===== src/rtl/dmem_pkg.sv =====
// Shared types and helpers for the data-memory arbiter: read-return ownership tags
// and the host starvation counter.
package dmem_pkg;

  localparam int unsigned WAIT_W = 4;
  localparam logic [WAIT_W-1:0] WAIT_SAT = '1;

  typedef enum logic {
    OWN_CORE = 1'b0,
    OWN_HOST = 1'b1
  } owner_t;

  typedef struct packed {
    logic   v;
    owner_t own;
  } rd_tag_t;

  // Saturating increment so a long-starved host never wraps back to "fresh".
  function automatic logic [WAIT_W-1:0] sat_inc(input logic [WAIT_W-1:0] x);
    return (x == WAIT_SAT) ? x : x + WAIT_W'(1);
  endfunction

endpackage


===== src/rtl/dmem_arbiter_if.sv =====
// Requester-side access port of the data-memory arbiter (one instance per requester).
interface dmem_arbiter_if #(
  parameter int unsigned AW = 8,
  parameter int unsigned DW = 8
);

  logic          req;
  logic          we;
  logic [AW-1:0] addr;
  logic [DW-1:0] wdata;
  logic          gnt;
  logic          rvalid;
  logic [DW-1:0] rdata;

  modport master (
    output req, we, addr, wdata,
    input  gnt, rvalid, rdata
  );

  modport slave (
    input  req, we, addr, wdata,
    output gnt, rvalid, rdata
  );

endinterface


===== src/rtl/dmem_arbiter_rd_tag_pipe.sv =====
// Delay line that carries {valid, owner} of each issued read alongside the RAM read
// latency, so the return can be steered back to the issuer.
module rd_tag_pipe
  import dmem_pkg::*;
#(
  parameter int unsigned RD_LAT = 1
) (
  input  logic    clk,
  input  logic    rst_n,
  input  rd_tag_t tag_in,
  output rd_tag_t tag_out
);

  rd_tag_t stage [RD_LAT];

  // Reset empties the pipe, which drops any read still in flight.
  always_ff @(posedge clk or negedge rst_n) begin
    if (!rst_n) begin
      for (int unsigned i = 0; i < RD_LAT; i++) begin
        stage[i] <= '0;
      end
    end else begin
      stage[0] <= tag_in;
      for (int unsigned i = 1; i < RD_LAT; i++) begin
        stage[i] <= stage[i-1];
      end
    end
  end

  assign tag_out = stage[RD_LAT-1];

endmodule


===== src/rtl/dmem_arbiter.sv =====
// Arbitrates the single-port data_ram between core and host: core priority with a
// forced host grant after MAX_WAIT lost cycles, and read-return routing to the issuer.
module dmem_arbiter
  import dmem_pkg::*;
#(
  parameter int unsigned AW       = 8,
  parameter int unsigned DW       = 8,
  parameter int unsigned RD_LAT   = 1,
  parameter int unsigned MAX_WAIT = 4
) (
  input  logic          clk,
  input  logic          rst_n,
  dmem_arbiter_if.slave c,
  dmem_arbiter_if.slave h,
  output logic          core_stall,
  output logic          m_read,
  output logic          m_write,
  output logic [AW-1:0] m_addr,
  output logic [DW-1:0] m_din,
  input  logic [DW-1:0] m_dout
);

  logic              c_gnt;
  logic              h_gnt;
  logic              any_gnt;
  logic              host_force;
  logic [WAIT_W-1:0] wait_cnt;

  logic              sel_we;
  logic [AW-1:0]     sel_addr;
  logic [DW-1:0]     sel_din;
  logic [AW-1:0]     addr_q;
  logic [DW-1:0]     din_q;

  rd_tag_t           tag_in;
  rd_tag_t           tag_out;
  logic              c_rvalid;
  logic              h_rvalid;
  logic [DW-1:0]     c_rdata_q;
  logic [DW-1:0]     h_rdata_q;

  assign host_force = (wait_cnt >= WAIT_W'(MAX_WAIT));

  // Grant decision: same-cycle, at most one winner.
  always_comb begin
    c_gnt = 1'b0;
    h_gnt = 1'b0;
    if (c.req && !host_force) begin
      c_gnt = 1'b1;
    end else if (h.req) begin
      h_gnt = 1'b1;
    end else if (c.req) begin
      c_gnt = 1'b1;
    end
  end

  assign any_gnt    = c_gnt | h_gnt;
  assign c.gnt      = c_gnt;
  assign h.gnt      = h_gnt;
  assign core_stall = c.req & ~c_gnt;

  // Host starvation counter.
  always_ff @(posedge clk or negedge rst_n) begin
    if (!rst_n) begin
      wait_cnt <= '0;
    end else if (h.req && !h_gnt) begin
      wait_cnt <= sat_inc(wait_cnt);
    end else begin
      wait_cnt <= '0;
    end
  end

  // RAM-side mux from the granted requester.
  always_comb begin
    sel_we   = c.we;
    sel_addr = c.addr;
    sel_din  = c.wdata;
    if (h_gnt) begin
      sel_we   = h.we;
      sel_addr = h.addr;
      sel_din  = h.wdata;
    end
  end

  assign m_read  = any_gnt & ~sel_we;
  assign m_write = any_gnt & sel_we;
  assign m_addr  = any_gnt ? sel_addr : addr_q;
  assign m_din   = any_gnt ? sel_din  : din_q;

  // Address/data lines keep their last driven value while idle.
  always_ff @(posedge clk or negedge rst_n) begin
    if (!rst_n) begin
      addr_q <= '0;
      din_q  <= '0;
    end else if (any_gnt) begin
      addr_q <= sel_addr;
      din_q  <= sel_din;
    end
  end

  always_comb begin
    tag_in     = '0;
    tag_in.v   = m_read;
    tag_in.own = h_gnt ? OWN_HOST : OWN_CORE;
  end

  rd_tag_pipe #(
    .RD_LAT (RD_LAT)
  ) u_tag_pipe (
    .clk     (clk),
    .rst_n   (rst_n),
    .tag_in  (tag_in),
    .tag_out (tag_out)
  );

  assign c_rvalid = tag_out.v && (tag_out.own == OWN_CORE);
  assign h_rvalid = tag_out.v && (tag_out.own == OWN_HOST);

  // Each owner's rdata shows the live return and then holds it until the next one.
  always_ff @(posedge clk or negedge rst_n) begin
    if (!rst_n) begin
      c_rdata_q <= '0;
      h_rdata_q <= '0;
    end else begin
      if (c_rvalid) c_rdata_q <= m_dout;
      if (h_rvalid) h_rdata_q <= m_dout;
    end
  end

  assign c.rvalid = c_rvalid;
  assign h.rvalid = h_rvalid;
  assign c.rdata  = c_rvalid ? m_dout : c_rdata_q;
  assign h.rdata  = h_rvalid ? m_dout : h_rdata_q;

endmodule


===== src/flat_wrapper.sv =====
// flat-port wrapper written by rule: the top's interface ports become plain ports
module dmem_arbiter_flat import dmem_pkg::*;
#(
  parameter int unsigned AW       = 8,
  parameter int unsigned DW       = 8,
  parameter int unsigned RD_LAT   = 1,
  parameter int unsigned MAX_WAIT = 4
)
  (clk, rst_n, core_stall, m_read, m_write, m_addr, m_din, m_dout, c_req, c_we, c_addr, c_wdata, c_gnt, c_rvalid, c_rdata, h_req, h_we, h_addr, h_wdata, h_gnt, h_rvalid, h_rdata);
  dmem_arbiter_if #(.AW(AW), .DW(DW)) c_i ();
  dmem_arbiter_if #(.AW(AW), .DW(DW)) h_i ();
  input  logic clk;
  input  logic rst_n;
  output logic core_stall;
  output logic m_read;
  output logic m_write;
  output logic [AW-1:0] m_addr;
  output logic [DW-1:0] m_din;
  input  logic [DW-1:0] m_dout;
  input wire logic [$bits(c_i.req)-1:0] c_req;
  input wire logic [$bits(c_i.we)-1:0] c_we;
  input wire logic [$bits(c_i.addr)-1:0] c_addr;
  input wire logic [$bits(c_i.wdata)-1:0] c_wdata;
  output wire logic [$bits(c_i.gnt)-1:0] c_gnt;
  output wire logic [$bits(c_i.rvalid)-1:0] c_rvalid;
  output wire logic [$bits(c_i.rdata)-1:0] c_rdata;
  input wire logic [$bits(h_i.req)-1:0] h_req;
  input wire logic [$bits(h_i.we)-1:0] h_we;
  input wire logic [$bits(h_i.addr)-1:0] h_addr;
  input wire logic [$bits(h_i.wdata)-1:0] h_wdata;
  output wire logic [$bits(h_i.gnt)-1:0] h_gnt;
  output wire logic [$bits(h_i.rvalid)-1:0] h_rvalid;
  output wire logic [$bits(h_i.rdata)-1:0] h_rdata;
  assign c_i.req = c_req;
  assign c_i.we = c_we;
  assign c_i.addr = c_addr;
  assign c_i.wdata = c_wdata;
  assign c_gnt = c_i.gnt;
  assign c_rvalid = c_i.rvalid;
  assign c_rdata = c_i.rdata;
  assign h_i.req = h_req;
  assign h_i.we = h_we;
  assign h_i.addr = h_addr;
  assign h_i.wdata = h_wdata;
  assign h_gnt = h_i.gnt;
  assign h_rvalid = h_i.rvalid;
  assign h_rdata = h_i.rdata;
  dmem_arbiter #(.AW(AW), .DW(DW), .RD_LAT(RD_LAT), .MAX_WAIT(MAX_WAIT)) u_core (.clk(clk), .rst_n(rst_n), .c(c_i), .h(h_i), .core_stall(core_stall), .m_read(m_read), .m_write(m_write), .m_addr(m_addr), .m_din(m_din), .m_dout(m_dout));
endmodule

===== config.mk =====
export PLATFORM = asap7
export DESIGN_NAME = dmem_arbiter_flat
export DESIGN_NICKNAME = d
export VERILOG_FILES = /design/src/rtl/dmem_pkg.sv /design/src/rtl/dmem_arbiter_if.sv /design/src/rtl/dmem_arbiter_rd_tag_pipe.sv /design/src/rtl/dmem_arbiter.sv /design/src/flat_wrapper.sv
export SDC_FILE = /design/constraint.sdc
export NUM_CORES = 1
export LEC_CHECK = 0
export BUFFER_PORTS_ARGS = -buffer_cell BUFx4_ASAP7_75t_R
export CAP_MARGIN = 25
export CORE_ASPECT_RATIO = 1.5
export CORE_MARGIN = 2
export CORE_UTILIZATION = 53
export CORNER = BC
export DETAILED_ROUTE_END_ITERATION = 10
export GPL_ROUTABILITY_DRIVEN = 0
export PLACE_DENSITY_LB_ADDON = 0.1
export SKIP_LAST_GASP = 1
export SLEW_MARGIN = 0
export SYNTH_ARGS = -nofsm -noshare
export SYNTH_HDL_FRONTEND = slang
export SYNTH_HIERARCHICAL = 1
export SYNTH_MINIMUM_KEEP_SIZE = 0
export SYNTH_SLANG_ARGS = --single-unit

===== constraint.sdc =====
# times in ps, capacitances in fF
create_clock -name clk -period 380 [get_ports clk]
set_input_delay 76 -clock clk [delete_from_list [all_inputs] [get_ports clk]]
set_output_delay 76 -clock clk [all_outputs]
set_load 1 [all_outputs]

===== asap7_excerpts/config.mk =====
# Some lines of asap7/config.mk
# The design's config.mk overrides what is set with ?=.
export DONT_USE_CELLS          = *x1p*_ASAP7* *xp*_ASAP7*
export DONT_USE_CELLS          += SDF* ICG*
export MIN_ROUTING_LAYER       ?= M2
export MIN_CLK_ROUTING_LAYER   ?= M4
export MAX_ROUTING_LAYER       ?= M7

===== asap7_excerpts/tech.lef =====
# Some lines of asap7/lef/asap7_tech_1x_201209.lef
LAYER M1
  TYPE ROUTING ;
  DIRECTION VERTICAL ;
  PITCH 0.036 ;
  WIDTH 0.018 ;
END M1
LAYER M2
  TYPE ROUTING ;
  DIRECTION HORIZONTAL ;
  WIDTH 0.018 ;
  PITCH 0.045 0.036 ;
END M2
LAYER M3
  TYPE ROUTING ;
  DIRECTION VERTICAL ;
  PITCH 0.036 ;
  WIDTH 0.018 ;
END M3
LAYER M4
  TYPE ROUTING ;
  DIRECTION HORIZONTAL ;
  PITCH 0.048 ;
  WIDTH 0.024 ;
END M4
LAYER M5
  TYPE ROUTING ;
  DIRECTION VERTICAL ;
  PITCH 0.048 ;
  WIDTH 0.024 ;
END M5
LAYER M6
  TYPE ROUTING ;
  DIRECTION HORIZONTAL ;
  PITCH 0.064 ;
  WIDTH 0.032 ;
END M6
LAYER M7
  TYPE ROUTING ;
  DIRECTION VERTICAL ;
  PITCH 0.064 ;
  WIDTH 0.032 ;
  TYPE ROUTING ;
  DIRECTION VERTICAL ;
END M7
# Some lines of asap7/lef/asap7sc7p5t_28_R_1x_220121a.lef
SITE asap7sc7p5t
  CLASS CORE ;
  SIZE 0.054 BY 0.270 ;
END asap7sc7p5t

===== asap7_excerpts/setRC.tcl =====
# Some lines of asap7/setRC.tcl
# kohm/um and fF/um, for estimates until the routed wires are extracted.
set_layer_rc -layer M2 -resistance 4.62311E-02 -capacitance 1.84542E-01
set_layer_rc -layer M3 -resistance 3.63251E-02 -capacitance 1.53955E-01
set_layer_rc -layer M4 -resistance 2.03083E-02 -capacitance 1.89434E-01
set_layer_rc -layer M5 -resistance 1.93005E-02 -capacitance 1.71593E-01
set_layer_rc -layer M6 -resistance 1.18619E-02 -capacitance 1.76146E-01
set_layer_rc -layer M7 -resistance 1.25311E-02 -capacitance 1.47030E-01
set_wire_rc -signal -resistance 3.23151E-02 -capacitance 1.73323E-01
set_wire_rc -clock -resistance 5.13971E-02 -capacitance 1.44549E-01

===== asap7_excerpts/cells.lib =====
/* Parts of the Liberty data used for synthesis and timing (excerpt, values as in the source).
   Cells: for some kinds of gate, the type with the most total area after synthesis of run 1. It
   also covers part of the worst setup path after synthesis of run 1. Delay tables are given for
   some arcs of that path, cut to the rows and columns near its slews and loads. Where several
   tables fit an arc's edges, the slowest sets its delay; tables that set no delay on this path are
   left out. All files have the units and conditions of the first. Other cells, attributes and
   tables are omitted. */
/* asap7/lib/NLDM/asap7sc7p5t_AO_RVT_FF_nldm_211120.lib.gz */
library (asap7sc7p5t_AO_RVT_FF_nldm_211120) {
  delay_model : table_lookup;
  capacitive_load_unit (1,ff);
  leakage_power_unit : "1pW";
  time_unit : "1ps";
  voltage_unit : "1V";
  input_threshold_pct_fall : 50;
  input_threshold_pct_rise : 50;
  nom_temperature : 0;
  nom_voltage : 0.77;
  output_threshold_pct_fall : 50;
  output_threshold_pct_rise : 50;
  slew_lower_threshold_pct_fall : 10;
  slew_lower_threshold_pct_rise : 10;
  slew_upper_threshold_pct_fall : 90;
  slew_upper_threshold_pct_rise : 90;
  operating_conditions (PVT_0P77V_0C) {
    process : 1;
    temperature : 0;
    voltage : 0.77;
  }
  lu_table_template (delay_template_7x7_x1) {
    variable_1 : input_net_transition;
    variable_2 : total_output_net_capacitance;
  }
  cell (AO221x1_ASAP7_75t_R) {
    area : 0.1458;
    leakage_power () {
      value : 77.6341;
    }
    pin (Y) {
      direction : output;
      function : "(A1 * A2) + (B1 * B2) + (C)";
    }
    pin (A1) {
      direction : input;
      capacitance : 0.524398;
      rise_capacitance : 0.51688;
      fall_capacitance : 0.524398;
    }
    pin (A2) {
      direction : input;
      capacitance : 0.490212;
      rise_capacitance : 0.487368;
      fall_capacitance : 0.490212;
    }
    pin (B1) {
      direction : input;
      capacitance : 0.570435;
      rise_capacitance : 0.570421;
      fall_capacitance : 0.570435;
    }
    pin (B2) {
      direction : input;
      capacitance : 0.537586;
      rise_capacitance : 0.537586;
      fall_capacitance : 0.532511;
    }
    pin (C) {
      direction : input;
      capacitance : 0.534412;
      rise_capacitance : 0.526688;
      fall_capacitance : 0.534412;
    }
  }
  cell (AO221x2_ASAP7_75t_R) {
    area : 0.16038;
    pin (Y) {
      direction : output;
      function : "(A1 * A2) + (B1 * B2) + (C)";
      timing () {
        related_pin : "C";
        timing_sense : positive_unate;
        timing_type : combinational;
        when : "(A1 * !A2 * B1 * !B2)";
        cell_fall (delay_template_7x7_x1) {
          index_1 ("5, 10, 20");
          index_2 ("1.44, 2.88");
          values ( \
            "25.6064, 28.5583", \
            "26.7387, 29.6882", \
            "28.9955, 31.9456" \
          );
        }
      }
    }
    pin (A1) {
      direction : input;
      capacitance : 0.523944;
      rise_capacitance : 0.516695;
      fall_capacitance : 0.523944;
    }
    pin (A2) {
      direction : input;
      capacitance : 0.489429;
      rise_capacitance : 0.487333;
      fall_capacitance : 0.489429;
    }
    pin (B1) {
      direction : input;
      capacitance : 0.570629;
      rise_capacitance : 0.570541;
      fall_capacitance : 0.570629;
    }
    pin (B2) {
      direction : input;
      capacitance : 0.537131;
      rise_capacitance : 0.537131;
      fall_capacitance : 0.532441;
    }
    pin (C) {
      direction : input;
      capacitance : 0.533998;
      rise_capacitance : 0.526702;
      fall_capacitance : 0.533998;
    }
  }
}
/* asap7/lib/NLDM/asap7sc7p5t_INVBUF_RVT_FF_nldm_220122.lib.gz */
library (asap7sc7p5t_INVBUF_RVT_FF_nldm_211120) {
  lu_table_template (delay_template_7x7_x1) {
    variable_1 : input_net_transition;
    variable_2 : total_output_net_capacitance;
  }
  cell (BUFx2_ASAP7_75t_R) {
    area : 0.0729;
    leakage_power () {
      value : 86.9786;
    }
    pin (Y) {
      direction : output;
      function : "A";
      timing () {
        related_pin : "A";
        timing_sense : positive_unate;
        timing_type : combinational;
        cell_fall (delay_template_7x7_x1) {
          index_1 ("10, 20");
          index_2 ("2.88, 5.76");
          values ( \
            "17.2451, 21.0313", \
            "20.3794, 24.1683" \
          );
        }
      }
    }
    pin (A) {
      direction : input;
      capacitance : 0.577042;
      rise_capacitance : 0.577042;
      fall_capacitance : 0.576706;
    }
  }
  cell (INVx3_ASAP7_75t_R) {
    area : 0.0729;
    pin (Y) {
      direction : output;
      function : "!A";
      timing () {
        related_pin : "A";
        timing_sense : negative_unate;
        timing_type : combinational;
        cell_fall (delay_template_7x7_x1) {
          index_1 ("5, 10");
          index_2 ("5.76, 11.52");
          values ( \
            "7.41293, 11.901", \
            "8.99894, 13.435" \
          );
        }
      }
    }
    pin (A) {
      direction : input;
      capacitance : 1.95945;
      rise_capacitance : 1.95867;
      fall_capacitance : 1.95945;
    }
  }
}
/* asap7/lib/NLDM/asap7sc7p5t_OA_RVT_FF_nldm_211120.lib.gz */
library (asap7sc7p5t_OA_RVT_FF_nldm_211120) {
  lu_table_template (delay_template_7x7_x1) {
    variable_1 : input_net_transition;
    variable_2 : total_output_net_capacitance;
  }
  cell (OA211x2_ASAP7_75t_R) {
    area : 0.11664;
    leakage_power () {
      value : 109.87;
    }
    pin (Y) {
      direction : output;
      function : "(A1 * B * C) + (A2 * B * C)";
      timing () {
        related_pin : "C";
        timing_sense : positive_unate;
        timing_type : combinational;
        when : "(A1 * A2 * B)";
        cell_fall (delay_template_7x7_x1) {
          index_1 ("5, 10, 20, 40");
          index_2 ("1.44, 2.88");
          values ( \
            "27.1437, 30.0481", \
            "28.6706, 31.5883", \
            "31.9513, 34.8739", \
            "39.046, 41.9706" \
          );
        }
      }
    }
    pin (A1) {
      direction : input;
      capacitance : 0.541166;
      rise_capacitance : 0.536639;
      fall_capacitance : 0.541166;
    }
    pin (A2) {
      direction : input;
      capacitance : 0.570419;
      rise_capacitance : 0.570067;
      fall_capacitance : 0.570419;
    }
    pin (B) {
      direction : input;
      capacitance : 0.437017;
      rise_capacitance : 0.437017;
      fall_capacitance : 0.430291;
    }
    pin (C) {
      direction : input;
      capacitance : 0.447261;
      rise_capacitance : 0.447261;
      fall_capacitance : 0.439142;
    }
  }
}
/* asap7/lib/NLDM/asap7sc7p5t_SIMPLE_RVT_FF_nldm_211120.lib.gz */
library (asap7sc7p5t_SIMPLE_RVT_FF_nldm_250407) {
  cell (NAND2x1_ASAP7_75t_R) {
    area : 0.08748;
    cell_leakage_power : 73.0228;
    leakage_power () {
      value : 73.0228;
    }
    pin (Y) {
      direction : output;
      function : "(!A) + (!B)";
    }
    pin (A) {
      direction : input;
      capacitance : 1.07898;
      rise_capacitance : 1.07898;
      fall_capacitance : 1.04531;
    }
    pin (B) {
      direction : input;
      capacitance : 1.08055;
      rise_capacitance : 1.07894;
      fall_capacitance : 1.08055;
    }
  }
}
/* asap7/lib/NLDM/asap7sc7p5t_SEQ_RVT_FF_nldm_220123.lib */
library (asap7sc7p5t_SEQ_RVT_FF_nldm_220123) {
  cell (DFFASRHQNx1_ASAP7_75t_R) {
    area : 0.37908;
    leakage_power () {
      value : 190.671;
    }
    pin (QN) {
      direction : output;
      function : "IQN";
    }
    pin (CLK) {
      direction : input;
      capacitance : 0.503152;
      rise_capacitance : 0.503152;
      fall_capacitance : 0.502958;
    }
    pin (D) {
      direction : input;
      capacitance : 0.623429;
      rise_capacitance : 0.623429;
      fall_capacitance : 0.620511;
    }
    pin (RESETN) {
      direction : input;
      capacitance : 0.802909;
      rise_capacitance : 0.802909;
      fall_capacitance : 0.800303;
    }
    pin (SETN) {
      direction : input;
      capacitance : 1.16446;
      rise_capacitance : 1.16211;
      fall_capacitance : 1.16446;
    }
    ff (IQN,IQNN) {
      clear : "!SETN";
      clocked_on : "CLK";
      next_state : "!D";
      preset : "!RESETN";
    }
  }
}

======== Word-level counts from Yosys, hierarchy flattened ========
Index checks and enable logic that the tools add are counted.
operators by class
  add/sub/neg operators ................... 1
  magnitude comparators ................... 1
  eq/ne operators ......................... 2
  multiplexer cells ....................... 15
  bitwise gates (word level) .............. 7
  reductions and logical operators ........ 6
operators by type and width
  cell                                                               number
  2-to-1 mux 8 bit                                                   6
  2-to-1 mux 4 bit                                                   2
  2-to-1 mux 1 bit                                                   7
  adder 4 x 1 -> 4 bit, second input constant                        1
  equality test 4 bit, second input constant                         1
  greater-or-equal comparator 4 x 3 -> 1 bit, second input constant  1
  logical AND 1 bit                                                  4
  AND 1 bit                                                          3
  inverter 1 bit                                                     3
  logical NOT 1 bit                                                  2
  inequality test 2 bit, second input constant                       1
  OR 1 bit                                                           1
storage, ports and cells
  register bits ........................... 38
  bits of input ports ..................... 46
  output and inout bits ................... 39
  word-level logic and storage cells ...... 39

======== Logic depth before layout (Yosys ltp) ========
Gate-level depths: netlist of run 1.
  depth in word-level cells ............... 7
  gate-level depth with buffers ........... 6
  depth with buffers taken out ............ 5

======== Modules after synthesis ========
The synthesis of run 1 kept the hierarchy.
by module, submodules not included
  module        times used  cells each  area each (um^2)  seq. area each (um^2)
  dmem_arbiter  1           145         24.815            13.268
  rd_tag_pipe   1           5           0.948             0.758

======== Worst setup path before layout of run 1 ========
Ideal clock, no wire load.
  path type ............................... input to output
  start ................................... input port c_req
  end ..................................... output port m_din[1]
  data arrival time ....................... 156.3 ps
  setup slack ............................. 147.7 ps
  cell stages on the path ................. 4
  path buffers ............................ 1
  cell sequence ........................... INVx3 BUFx2 OA211x2 AO221x2
between the ends
  longest elaborated chain between the ends .. 5
  elaborated cells between the ends (all ways) .. 8
  classes of those cells .................. mux (6); bitwise (1); reduce/logical (1)
ends and longest elaborated chain
  what                  line                source
  start, declared       flat_wrapper.sv:20  input wire logic [$bits(c_i.req)-1:0] c_req;
  2-to-1 mux 1 bit      dmem_arbiter.sv:52  end else if (c.req) begin
  2-to-1 mux 1 bit      dmem_arbiter.sv:50  end else if (h.req) begin
  2-to-1 mux 1 bit      dmem_arbiter.sv:48  if (c.req && !host_force) begin
  OR 1 bit              dmem_arbiter.sv:57  assign any_gnt = c_gnt | h_gnt;
  2-to-1 mux 8 bit (*)  dmem_arbiter.sv:88  assign m_din = any_gnt ? sel_din : din_q;
  end, declared         flat_wrapper.sv:18  output logic [DW-1:0] m_din;
Mark *: on every way between the ends. The rest lies on a longest branch, timed or not.

======== Final worst setup path of run 1 ========
  start ................................... input port h_req
  end ..................................... output port m_din[1]
between the ends
  longest elaborated chain between the ends .. 4
  elaborated cells between the ends (all ways) .. 7
  classes of those cells .................. mux (6); bitwise (1)
ends and longest elaborated chain
  what                                                 line                                    source
  start, declared                                      flat_wrapper.sv:27                      input wire logic [$bits(h_i.req)-1:0] h_req;
  2-to-1 mux 1 bit                                     dmem_arbiter.sv:50
  2-to-1 mux 1 bit                                     dmem_arbiter.sv:48
  2-to-1 mux 8 bit / OR 1 bit (equally long branches)  dmem_arbiter.sv:78, dmem_arbiter.sv:57
  2-to-1 mux 8 bit (*)                                 dmem_arbiter.sv:88
Marks and branches as above.

======== Cells and area after synthesis of run 1, for the excerpt's cell types ========
cells by type
  library cell      number  total area (um^2)
  DFFASRHQNx1       37      14.026
  NAND2x1           34      2.974
  OA211x2           16      1.866
  AO221x1           12      1.750
  AO221x2           4       0.642
  BUFx2             5       0.364
  INVx3             3       0.219
  other types (15)  39      3.922
  all cells         150     25.763

======== Slew, load and delay along the worst setup path after synthesis of run 1 ========
Ideal clock, no wire load.
start of the path
  path type ............................... input to output
  arrival at the input port ............... 76.0 ps
arc by arc
  library cell  timing arc  edge in and out  input slew (ps)  fanout  output load (fF)  cell delay (ps)  arrival at the output (ps)
  INVx3         A to Y      rise to fall     0.0              9       5.94              6.0              82.0
  BUFx2         A to Y      fall to fall     10.3             10      4.39              19.3             101.3
  OA211x2       C to Y      fall to fall     14.0             1       0.53              28.2             129.5
  AO221x2       C to Y      fall to fall     9.0              2       1.62              26.9             156.3
end of the path
  data arrival time ....................... 156.3 ps
  required time ........................... 304.0 ps
  setup slack ............................. 147.7 ps

==> impl_metrics.csv, run 1 <==
group,metric,value,unit
global_routing,globalRoute.totalOverflow,0,
synthesis,synth_seq_area_share,54.4,%
placed_design,post-place-ws,99.5,ps
clocking,cts_setup_buffers,0,
synthesis,syn-cell-area,25.8,um^2
power,combPwrFrac,31.6,%
sta,hold_viol_final,0,
sta,finalWorstSetupSlack,90.5,ps
detailed_routing,detail_route.iter0.violations,87,
global_routing,number_of_global_route_vias_before_repair,1918,
sta,finalCriticalPeriod,290,ps
detailed_routing,antenna_nets_post_route,0,
clocking,clk_path_buf_depth,2,
finish,most_frequent_standard_cell_in_the_layout_excluding_fill_and_tap_cells,"BUFx4_ASAP7_75t_R",
power,power_leakage,18.2,nW
power,pwr_density_cell,10100,mW/mm^2
detailed_routing,post_drt_via_cell_ratio,6.15,
detailed_routing,drt-pass1-iter-count,3,
finish,postLayoutCoreUtil,80.2,%
placed_design,detailed_placer_s_ending_hpwl,524,um
sta,totalNegativeSetupSlack,0,ps
global_routing,grt_max_degree,38,
detailed_routing,dr_drc_count,0,
run,maximum_capacitance_violations,0,
floorplan,height_of_the_die,12.5,um
power,power_frac_clock,27.7,%
status,status,"completed",
floorplan,design.die.area,122,um^2
synthesis,synthesis.area_per_instance,0.172,um^2
sta,timing.final.crit_share,76.2,%
power,p_sw_share,27.3,%
worst_setup_path,crit_path_end_kind,"output port",
sta,worst_pin_slew,108,ps
clocking,number_of_clock_sinks,37,
worst_setup_path,worst_setup_path_type,"input pin to output port",
worst_setup_path,path_max_fanout,32,
power,switchingPower,0.103,mW
worst_setup_path,required,304,ps
floorplan,rows,31,
global_routing,grt_first_pass_wirelength,992,um
finish,post_route_cells_drive_above_1_share,50.9,%
clocking,ctsHtreeMaxLevel,2,
worst_setup_path,start_kind,"input pin",
clocking,cts-hold-fix-buffers,0,
sta,worst_clock_skew,2.93,ps
placed_design,placement.io_buffers,84,
synthesis,syn-instance-count,150,
synthesis,synth.ff_latch_count,37,
detailed_routing,wirelength,656,um
power,share_seq_of_total_power,40.7,%
clocking,worst_setup_hold_path_clk_slew,24,ps
synthesis,synth_cell_type_count,22,
clocking,clock_tree_from_tritoncts,"built",
floorplan,starting_utilization_of_the_core_area,54.8,%
floorplan,die_width,9.69,um
finish,layout.cells.most_common_list,"84 x BUFx4_ASAP7_75t_R, 37 x DFFASRHQNx1_ASAP7_75t_R, 37 x TIEHIx1_ASAP7_75t_R",
floorplan,floorplan.core_area,47.0,um^2
detailed_routing,wl_per_cell,1.98,um
finish,nNetsFinal,314,
min_path,hold_path.class,"input pin to async pin",
sta,clock.fmax,3450,MHz
power,power.internal,0.276,mW
floorplan,ioPinCount,85,
finish,antenna_cells,0,
worst_setup_path,worst-endpoint-arrival,214,ps
sta,rsz0062_at_grt,"no",
sta,report.final.slew_viol_count,0,
clocking,clock_buffers_created_by_tritoncts,5,
clocking,postCtsResizedCells,0,
global_routing,grt.total_usage,6.40,%
finish,fill_cells,236,
sta,worst_slew_margin_rel,66.1,%
clocking,worst_skew_pair_latency,38,ps
sta,final-setup-viol-count,0,
clocking,cts_root_buf,"BUFx2_ASAP7_75t_R",
detailed_routing,vias,2037,
power,power.ir.vdd_worst,4570,uV
synthesis,synth-warning-count,34,
finish,syn2layout_area_growth,46.3,%
## cell type report
type                            count  area [um^2]  area share [%]
Sequential cell                    37         14.0            37.2
Multi-Input combinational cell     93         10.2            27.0
Timing Repair Buffer               84         8.57            22.7
Tap cell                           62         1.81            4.80
Tie cell                           37         1.62            4.29
Clock buffer                        8        0.904            2.40
Inverter                           10        0.598            1.59
## power by group through the flow
stage | sequential, mW | combinational, mW | clock [mW]
CTS | 0.154 | 0.121 | 0.106
floorplan | 0.157 | 0.0600 | 0
global placement | 0.158 | 0.119 | 0
global route | 0.155 | 0.125 | 0.110
detailed placement | 0.158 | 0.120 | 0
finish | 0.154 | 0.120 | 0.105
## registers in the layout, summed over array words and instances (netlist names)
signal                     flops
u_core/din_q                   8
u_core/h_rdata_q               8
u_core/c_rdata_q               8
u_core/addr_q                  8
u_core/wait_cnt                3
u_core/u_tag_pipe/tag_out      2
## path summary, 6_finish.rpt
path                                      from                   to  slack, ps  cells after the start
setup / recovery                         h_req             m_din[1]         90                      6
setup reg to reg            u_core/wait_cnt[2]      u_core/din_q[6]        218                      4
max in group asynchronous                rst_n     u_core/addr_q[7]        313                      1
hold / removal                           rst_n  u_core/c_rdata_q[4]         44                      1
min in group clk           u_core/h_rdata_q[2]  u_core/h_rdata_q[2]         46                      2
hold reg to reg            u_core/h_rdata_q[2]  u_core/h_rdata_q[2]         46                      2
## synthesized netlist by cell type, drive strengths merged
cell type / count / area share, %
XOR2: 1 / 0.62
OA211: 16 / 7.2
AO22: 2 / 1.0
NOR2: 2 / 0.91
AND4: 3 / 1.2
BUF: 8 / 3.5
AO221: 16 / 9.3
OA21: 17 / 6.7
TIEHI: 2 / 0.34
DFFASRHQN: 37 / 54
INV: 10 / 2.3
NAND2: 34 / 12
AND3: 1 / 0.34
AND2: 1 / 0.57
## metrics by stage
| stage | power [mW] | instance area [um^2] | hold slack (ps) | std cells |
|---|---|---|---|---|
| after floorplan | 0.217 | 27.3 | 45.6 | 185 |
| after global placement | 0.277 | 36.8 | 45.2 | 323 |
| after detailed placement | 0.279 | 36.8 | 45.5 | 323 |
| after CTS | 0.381 | 37.7 | 45.8 | 331 |
| after global routing | 0.390 | 37.7 | 44.1 | 331 |
| final | 0.379 | 37.7 | 44.4 | 331 |
## kinds of logic after synthesis
| kind of cell | Yosys count | synth area share [%] |
|---|---|---|
| compound gates | 51 | 24.3 |
| xor+xnor | 1 | 0.623 |
| buf+inv | 18 | 5.77 |
| flops | 37 | 54.4 |
| other cells | 2 | 0.340 |
| simple gates | 41 | 14.5 |
## per-layer routing
metal / vias up / track usage, % / routed length (um)
M7: - / 0 / 0
M6: 0 / 0 / 0
M5: 0 / 3.28 / 60
M4: 45 / 4.84 / 96
M3: 173 / 12.7 / 303
M2: 1083 / 10.8 / 196
M1: 736 / - / -
## worst max-delay path, cell delays in order
cell,delay [ps]
BUFx4_ASAP7_75t_R,21
INVx5_ASAP7_75t_R,15
NAND2x1_ASAP7_75t_R,10
OA211x2_ASAP7_75t_R,27
AO221x2_ASAP7_75t_R,26
BUFx4_ASAP7_75t_R,19
Note: power is estimated with default switching activity, not from simulation.
==> run 2: changes to the inputs <==
- CORE_UTILIZATION: 53 -> 49
- clock period: 380 -> 270 ps (I/O delays scaled with it)
==> run 2 against run 1 <==
  * Cell area up 0.39%
  * Total power rose by 41%
  * First-iteration DRC count decreased by 34%
  * Wire length shrank 1.7%
  * Clock skew fell by 0.30 ps
  * Non-clock buffer count rose by 1
  * Sequential share of layout area fell by 0.14 points
  * Sequential cell count unchanged
  * Combinational power is 40% higher
  * Cell count up 0.91%
  * Register-to-register slack worse by 110 ps
  * Critical path type is now register to output port
  * Largest cell class unchanged
  * Highest routed layer unchanged
==> impl_metrics.csv, run 2 (synthesis results as in run 1) <==
group,metric,value,unit
finish,antenna_cells,0,
sta,report.final.slew_viol_count,0,
worst_setup_path,r2r_setup_slack,111,ps
floorplan,ioPinCount,85,
sta,timing.final.crit_share,97.8,%
clocking,worst_setup_hold_path_clk_slew,25,ps
power,pwr_density_cell,14100,mW/mm^2
worst_setup_path,path_max_fanout,19,
worst_setup_path,worst-endpoint-arrival,210,ps
floorplan,floorplan.core_area,50.4,um^2
detailed_routing,antenna_nets_post_route,0,
sta,hold_viol_final,0,
finish,post_route_cells_drive_above_1_share,51.1,%
sta,finalWorstSetupSlack,5.89,ps
clocking,worst_skew_pair_latency,38,ps
worst_setup_path,worst_setup_path_type,"register to output port",
global_routing,grt_util_m3,11.5,%
clocking,ctsHtreeMaxLevel,2,
detailed_routing,vias,2010,
sta,worst_pin_slew,107,ps
sta,clock.fmax,3790,MHz
detailed_routing,detail_route.iter0.violations,57,
detailed_routing,post_drt_via_cell_ratio,6.02,
global_routing,grtUsagem4,5.06,%
floorplan,height_of_the_die,12.9,um
sta,final.hold.worst_slack,21.9,ps
clocking,clock_tree_from_tritoncts,"built",
placed_design,detailed_placer_s_ending_hpwl,523,um
worst_setup_path,reg2reg_to,"u_core/din_q[4]",
worst_setup_path,required,216,ps
worst_setup_path,worstRegToRegCells,4,
detailed_routing,wirelength,645,um
worst_setup_path,path_cells,"INVx2 > AND2x4 > NOR2x2 > AO221x2 > BUFx4",
finish,nNetsFinal,315,
floorplan,design.die.area,128,um^2
sta,final-setup-viol-count,0,
global_routing,m2_usage,10.6,%
worst_setup_path,r2r-start,"u_core/wait_cnt[2]",
run,maximum_capacitance_violations,0,
clocking,cts_root_buf,"BUFx2_ASAP7_75t_R",
detailed_routing,dr_drc_count,0,
global_routing,number_of_global_route_vias_before_repair,1961,
finish,fill_cells,250,
detailed_routing,drt-pass1-iter-count,4,
sta,totalNegativeSetupSlack,0,ps
finish,syn2layout_area_growth,46.9,%
clocking,number_of_clock_sinks,37,
power,power.ir.vdd_worst,8020,uV
status,status,"completed",
sta,rsz0062_at_grt,"no",
global_routing,grt_first_pass_wirelength,1010,um
clocking,clock_buffers_created_by_tritoncts,5,
power,power_leakage,18.4,nW
power,total_power,0.533,mW
global_routing,grt_max_degree,38,
sta,finalCriticalPeriod,264,ps
sta,worst_slew_margin_rel,66.5,%
floorplan,rows,32,
global_routing,gr-max-usage-layer,"M3",
placed_design,placement.io_buffers,84,
worst_setup_path,start_kind,"register",
detailed_routing,wl_per_cell,1.93,um
global_routing,globalRoute.totalOverflow,0,
placed_design,post-place-ws,34.5,ps
global_routing,grt.total_usage,6.18,%
floorplan,die_width,9.92,um
min_path,hold_path.class,"input pin to async pin",
floorplan,starting_utilization_of_the_core_area,51.1,%
sta,worst_clock_skew,2.63,ps
worst_setup_path,crit_path_end_kind,"output port",
finish,most_frequent_standard_cell_in_the_layout_excluding_fill_and_tap_cells,"BUFx4_ASAP7_75t_R",
clocking,clk_path_buf_depth,2,
clocking,postCtsResizedCells,0,
finish,register_area,14.0,um^2
worst_setup_path,worst_path_largest_cell_delay,51,ps
finish,multi_input_comb_area,10.2,um^2
worst_setup_path,crit_path_top_delay_cell,"DFFASRHQNx1_ASAP7_75t_R",
finish,layout.cells.most_common_list,"84 x BUFx4_ASAP7_75t_R, 37 x DFFASRHQNx1_ASAP7_75t_R, 37 x TIEHIx1_ASAP7_75t_R",
==> run 2: cell count changes in the layout (fill, tap and decap cells not counted) <==
cell	previous run	this run
BUFx3_ASAP7_75t_R	0	1
==> run 2: how the worst max path moves through the flow <==
stage / from / endpoint / depth (start not counted)
5_1_grt: u_core/wait_cnt[2] / m_din[4] / 5
2_1_floorplan: u_core/wait_cnt[2] / m_din[1] / 5
3_5_place_dp: h_req / m_din[0] / 6
4_1_cts: u_core/wait_cnt[2] / m_din[4] / 5
6_report: u_core/wait_cnt[2] / m_din[4] / 5
3_3_place_gp: h_req / m_din[6] / 6
==> run 2: layout make-up <==
type | count | share of cell area, %
Multi-Input combinational cell | 93 | 26.9
Clock buffer | 8 | 2.39
Inverter | 10 | 1.58
Tie cell | 37 | 4.28
Sequential cell | 37 | 37.1
Tap cell | 64 | 4.93
Timing Repair Buffer | 85 | 22.9
==> run 2: critical path: cells and delay by family (launching register included) <==
kind / cells / cell delay, ps
buffers and inverters: 2 / 31
flip-flops: 1 / 51
AO/OA/AOI/OAI: 1 / 35
AND/OR/NAND/NOR: 2 / 47
==> run 2: layer usage <==
layer | share of wire (%) | wire [um]
M7 | 0 | 0
M6 | 0 | 0
M5 | 8.7 | 56
M4 | 16 | 103
M3 | 46 | 295
M2 | 29 | 190
==> run 2: power by group <==
group	leakage, nW	switching, mW	internal [mW]	total, mW
clock network	0.718	0.0686	0.0796	0.148
registers	4.38	0.0128	0.204	0.217
logic	13.3	0.0638	0.104	0.168
==> run 2: what timing repair did <==
item / in CTS / in global routing
endpoints found under the hold margin: 0 / 0
setup buffers: 0 / 1
endpoints found under the setup margin: 0 / 17
hold buffers: 0 / 0
==> run 2: through the flow <==
stage,std cells,area [um^2],util [%]
finish,334,37.8,75.1
global route,334,37.8,75.1
CTS,333,37.7,74.9
detailed placement,325,36.8,73.1
global placement,325,36.8,73.1
floorplan,185,27.3,-
==> run 3: changes to the inputs <==
- GPL_TIMING_DRIVEN: not set -> 0
==> run 3 against run 2 <==
  * Fmax rose by 0.28%
  * First-iteration DRC count rose by 8.8%
  * Wire length increased by 2.8%
  * Clock power barely moved
  * Sequential share of layout area fell by 0.99 points
  * Global-route usage is 0.27 points higher
  * Via count up 1.6%
  * Sequential cell count is the same
  * Cell count is 2.7% higher
  * Total power is 1.1% higher
==> impl_metrics.csv, run 3 (synthesis results as in run 1) <==
group,metric,value,unit
status,status,"completed",
sta,finalCriticalPeriod,263,ps
worst_setup_path,worst_setup_path_type,"register to output port",
global_routing,globalRoute.totalOverflow,0,
sta,clock.fmax,3800,MHz
detailed_routing,wl_per_cell,1.93,um
floorplan,die_width,9.92,um
global_routing,grt.total_usage,6.45,%
clocking,clock_tree_from_tritoncts,"built",
clocking,clock_buffers_created_by_tritoncts,5,
placed_design,detailed_placer_s_ending_hpwl,545,um
detailed_routing,drt-m2-wl,190,um
worst_setup_path,worst_path_largest_cell_delay,51,ps
finish,syn2layout_area_growth,50.9,%
floorplan,rows,32,
finish,layout.cells.most_common_list,"84 x BUFx4_ASAP7_75t_R, 37 x DFFASRHQNx1_ASAP7_75t_R, 37 x TIEHIx1_ASAP7_75t_R",
worst_setup_path,required,216,ps
worst_setup_path,start_kind,"register",
finish,post_route_cells_drive_above_1_share,53.0,%
sta,report.final.slew_viol_count,0,
detailed_routing,wl_m4,101,um
worst_setup_path,crit_buf_inv,3,
sta,final-setup-viol-count,0,
floorplan,height_of_the_die,12.9,um
power,pwr_density_cell,13900,mW/mm^2
global_routing,number_of_global_route_vias_before_repair,2073,
sta,worst_clock_skew,3.49,ps
finish,antenna_cells,0,
floorplan,starting_utilization_of_the_core_area,51.1,%
detailed_routing,vias,2042,
sta,worst_slew_margin_rel,78.6,%
finish,most_frequent_standard_cell_in_the_layout_excluding_fill_and_tap_cells,"BUFx4_ASAP7_75t_R",
worst_setup_path,path_max_fanout,10,
detailed_routing,antenna_nets_post_route,0,
floorplan,design.die.area,128,um^2
min_path,hold_path.class,"input pin to async pin",
clocking,ctsHtreeMaxLevel,2,
power,total_power,0.539,mW
detailed_routing,m3_wirelength,324,um
sta,timing.final.crit_share,97.5,%
power,power_leakage,19.4,nW
finish,fill_cells,268,
worst_setup_path,crit_path_top_delay_cell,"DFFASRHQNx1_ASAP7_75t_R",
detailed_routing,post_drt_via_cell_ratio,5.95,
clocking,worst_setup_hold_path_clk_slew,26,ps
detailed_routing,wirelength,663,um
placed_design,placed_cells,333,
detailed_routing,dr_drc_count,0,
clocking,worst_skew_pair_latency,39,ps
finish,nNetsFinal,324,
detailed_routing,detail_route.iter0.violations,62,
clocking,cts_root_buf,"BUFx2_ASAP7_75t_R",
sta,hold_viol_final,0,
clocking,number_of_clock_sinks,37,
sta,totalNegativeSetupSlack,0,ps
power,power.ir.vdd_worst,8360,uV
global_routing,grt_first_pass_wirelength,1050,um
worst_setup_path,worst-endpoint-arrival,209,ps
finish,final-instance-count-excl-fill,343,
run,maximum_capacitance_violations,0,
sta,final.hold.worst_slack,23.6,ps
detailed_routing,drt-pass1-iter-count,4,
worst_setup_path,path_cells,"INVx2 > AND2x4 > NOR2x2 > BUFx4f > AO221x2 > BUFx4",
global_routing,grt_max_degree,38,
finish,postLayoutCoreUtil,77.1,%
clocking,clk_path_buf_depth,2,
placed_design,placement.io_buffers,84,
worst_setup_path,critical-path-top-delay-family,"buffers and inverters",
floorplan,ioPinCount,85,
floorplan,floorplan.core_area,50.4,um^2
clocking,cts-hold-fix-buffers,0,
sta,worst_pin_slew,68.4,ps
worst_setup_path,crit_path_end_kind,"output port",
==> run 3: report_power, final <==
part | leakage (nW) | switching (mW) | internal [mW] | total (mW)
logic | 14.3 | 0.0657 | 0.108 | 0.173
clock network | 0.718 | 0.0694 | 0.0797 | 0.149
registers | 4.38 | 0.0127 | 0.204 | 0.217
==> run 3: what timing repair did <==
item / in CTS / in global routing
setup endpoints to repair: 0 / 12
setup buffers: 0 / 2
gates resized for setup: 0 / 1
==> run 3: area by class of cell <==
cell class / count / area, um^2 / area share (%)
buffer: 8 / 0.889 / 2.29
tie: 37 / 1.62 / 4.16
tap: 64 / 1.87 / 4.80
sequential: 37 / 14.0 / 36.1
timing repair buffer: 86 / 8.75 / 22.5
inverter: 10 / 0.598 / 1.54
multi-input combinational: 93 / 10.2 / 26.3
clock buffer: 8 / 0.904 / 2.33
==> run 3: worst paths after layout <==
check                                                   from             endpoint  slack, ps  depth (start not counted)
worst max register to register  u_core/u_tag_pipe/tag_out[1]  u_core/h_rdata_q[6]        110                          5
worst min-delay path                                   rst_n      u_core/din_q[2]         24                          1
min in group clk                                       c_req   u_core/wait_cnt[2]         30                          2
worst max-delay path                      u_core/wait_cnt[2]             m_din[5]          7                          6
max in group asynchronous                              rst_n     u_core/addr_q[6]        229                          1
worst min register to register           u_core/c_rdata_q[6]  u_core/c_rdata_q[6]         46                          2
==> run 3: layer usage <==
layer,global-route usage (%),share of wire [%],vias up
M3,13.2,49,149
M1,-,-,756
M2,10.1,29,1092
M6,0,0,0
M5,3.06,6.9,0
M4,5.31,15,45
M7,0,0,-
==> run 3: through the flow <==
step                      instance area (um^2)  setup WS [ps]
after floorplan                           27.3           80.0
after global placement                    37.7           33.1
after detailed placement                  37.7           32.5
after CTS                                 38.6           3.64
after global routing                      38.9        -0.0481
final                                     38.9           6.62
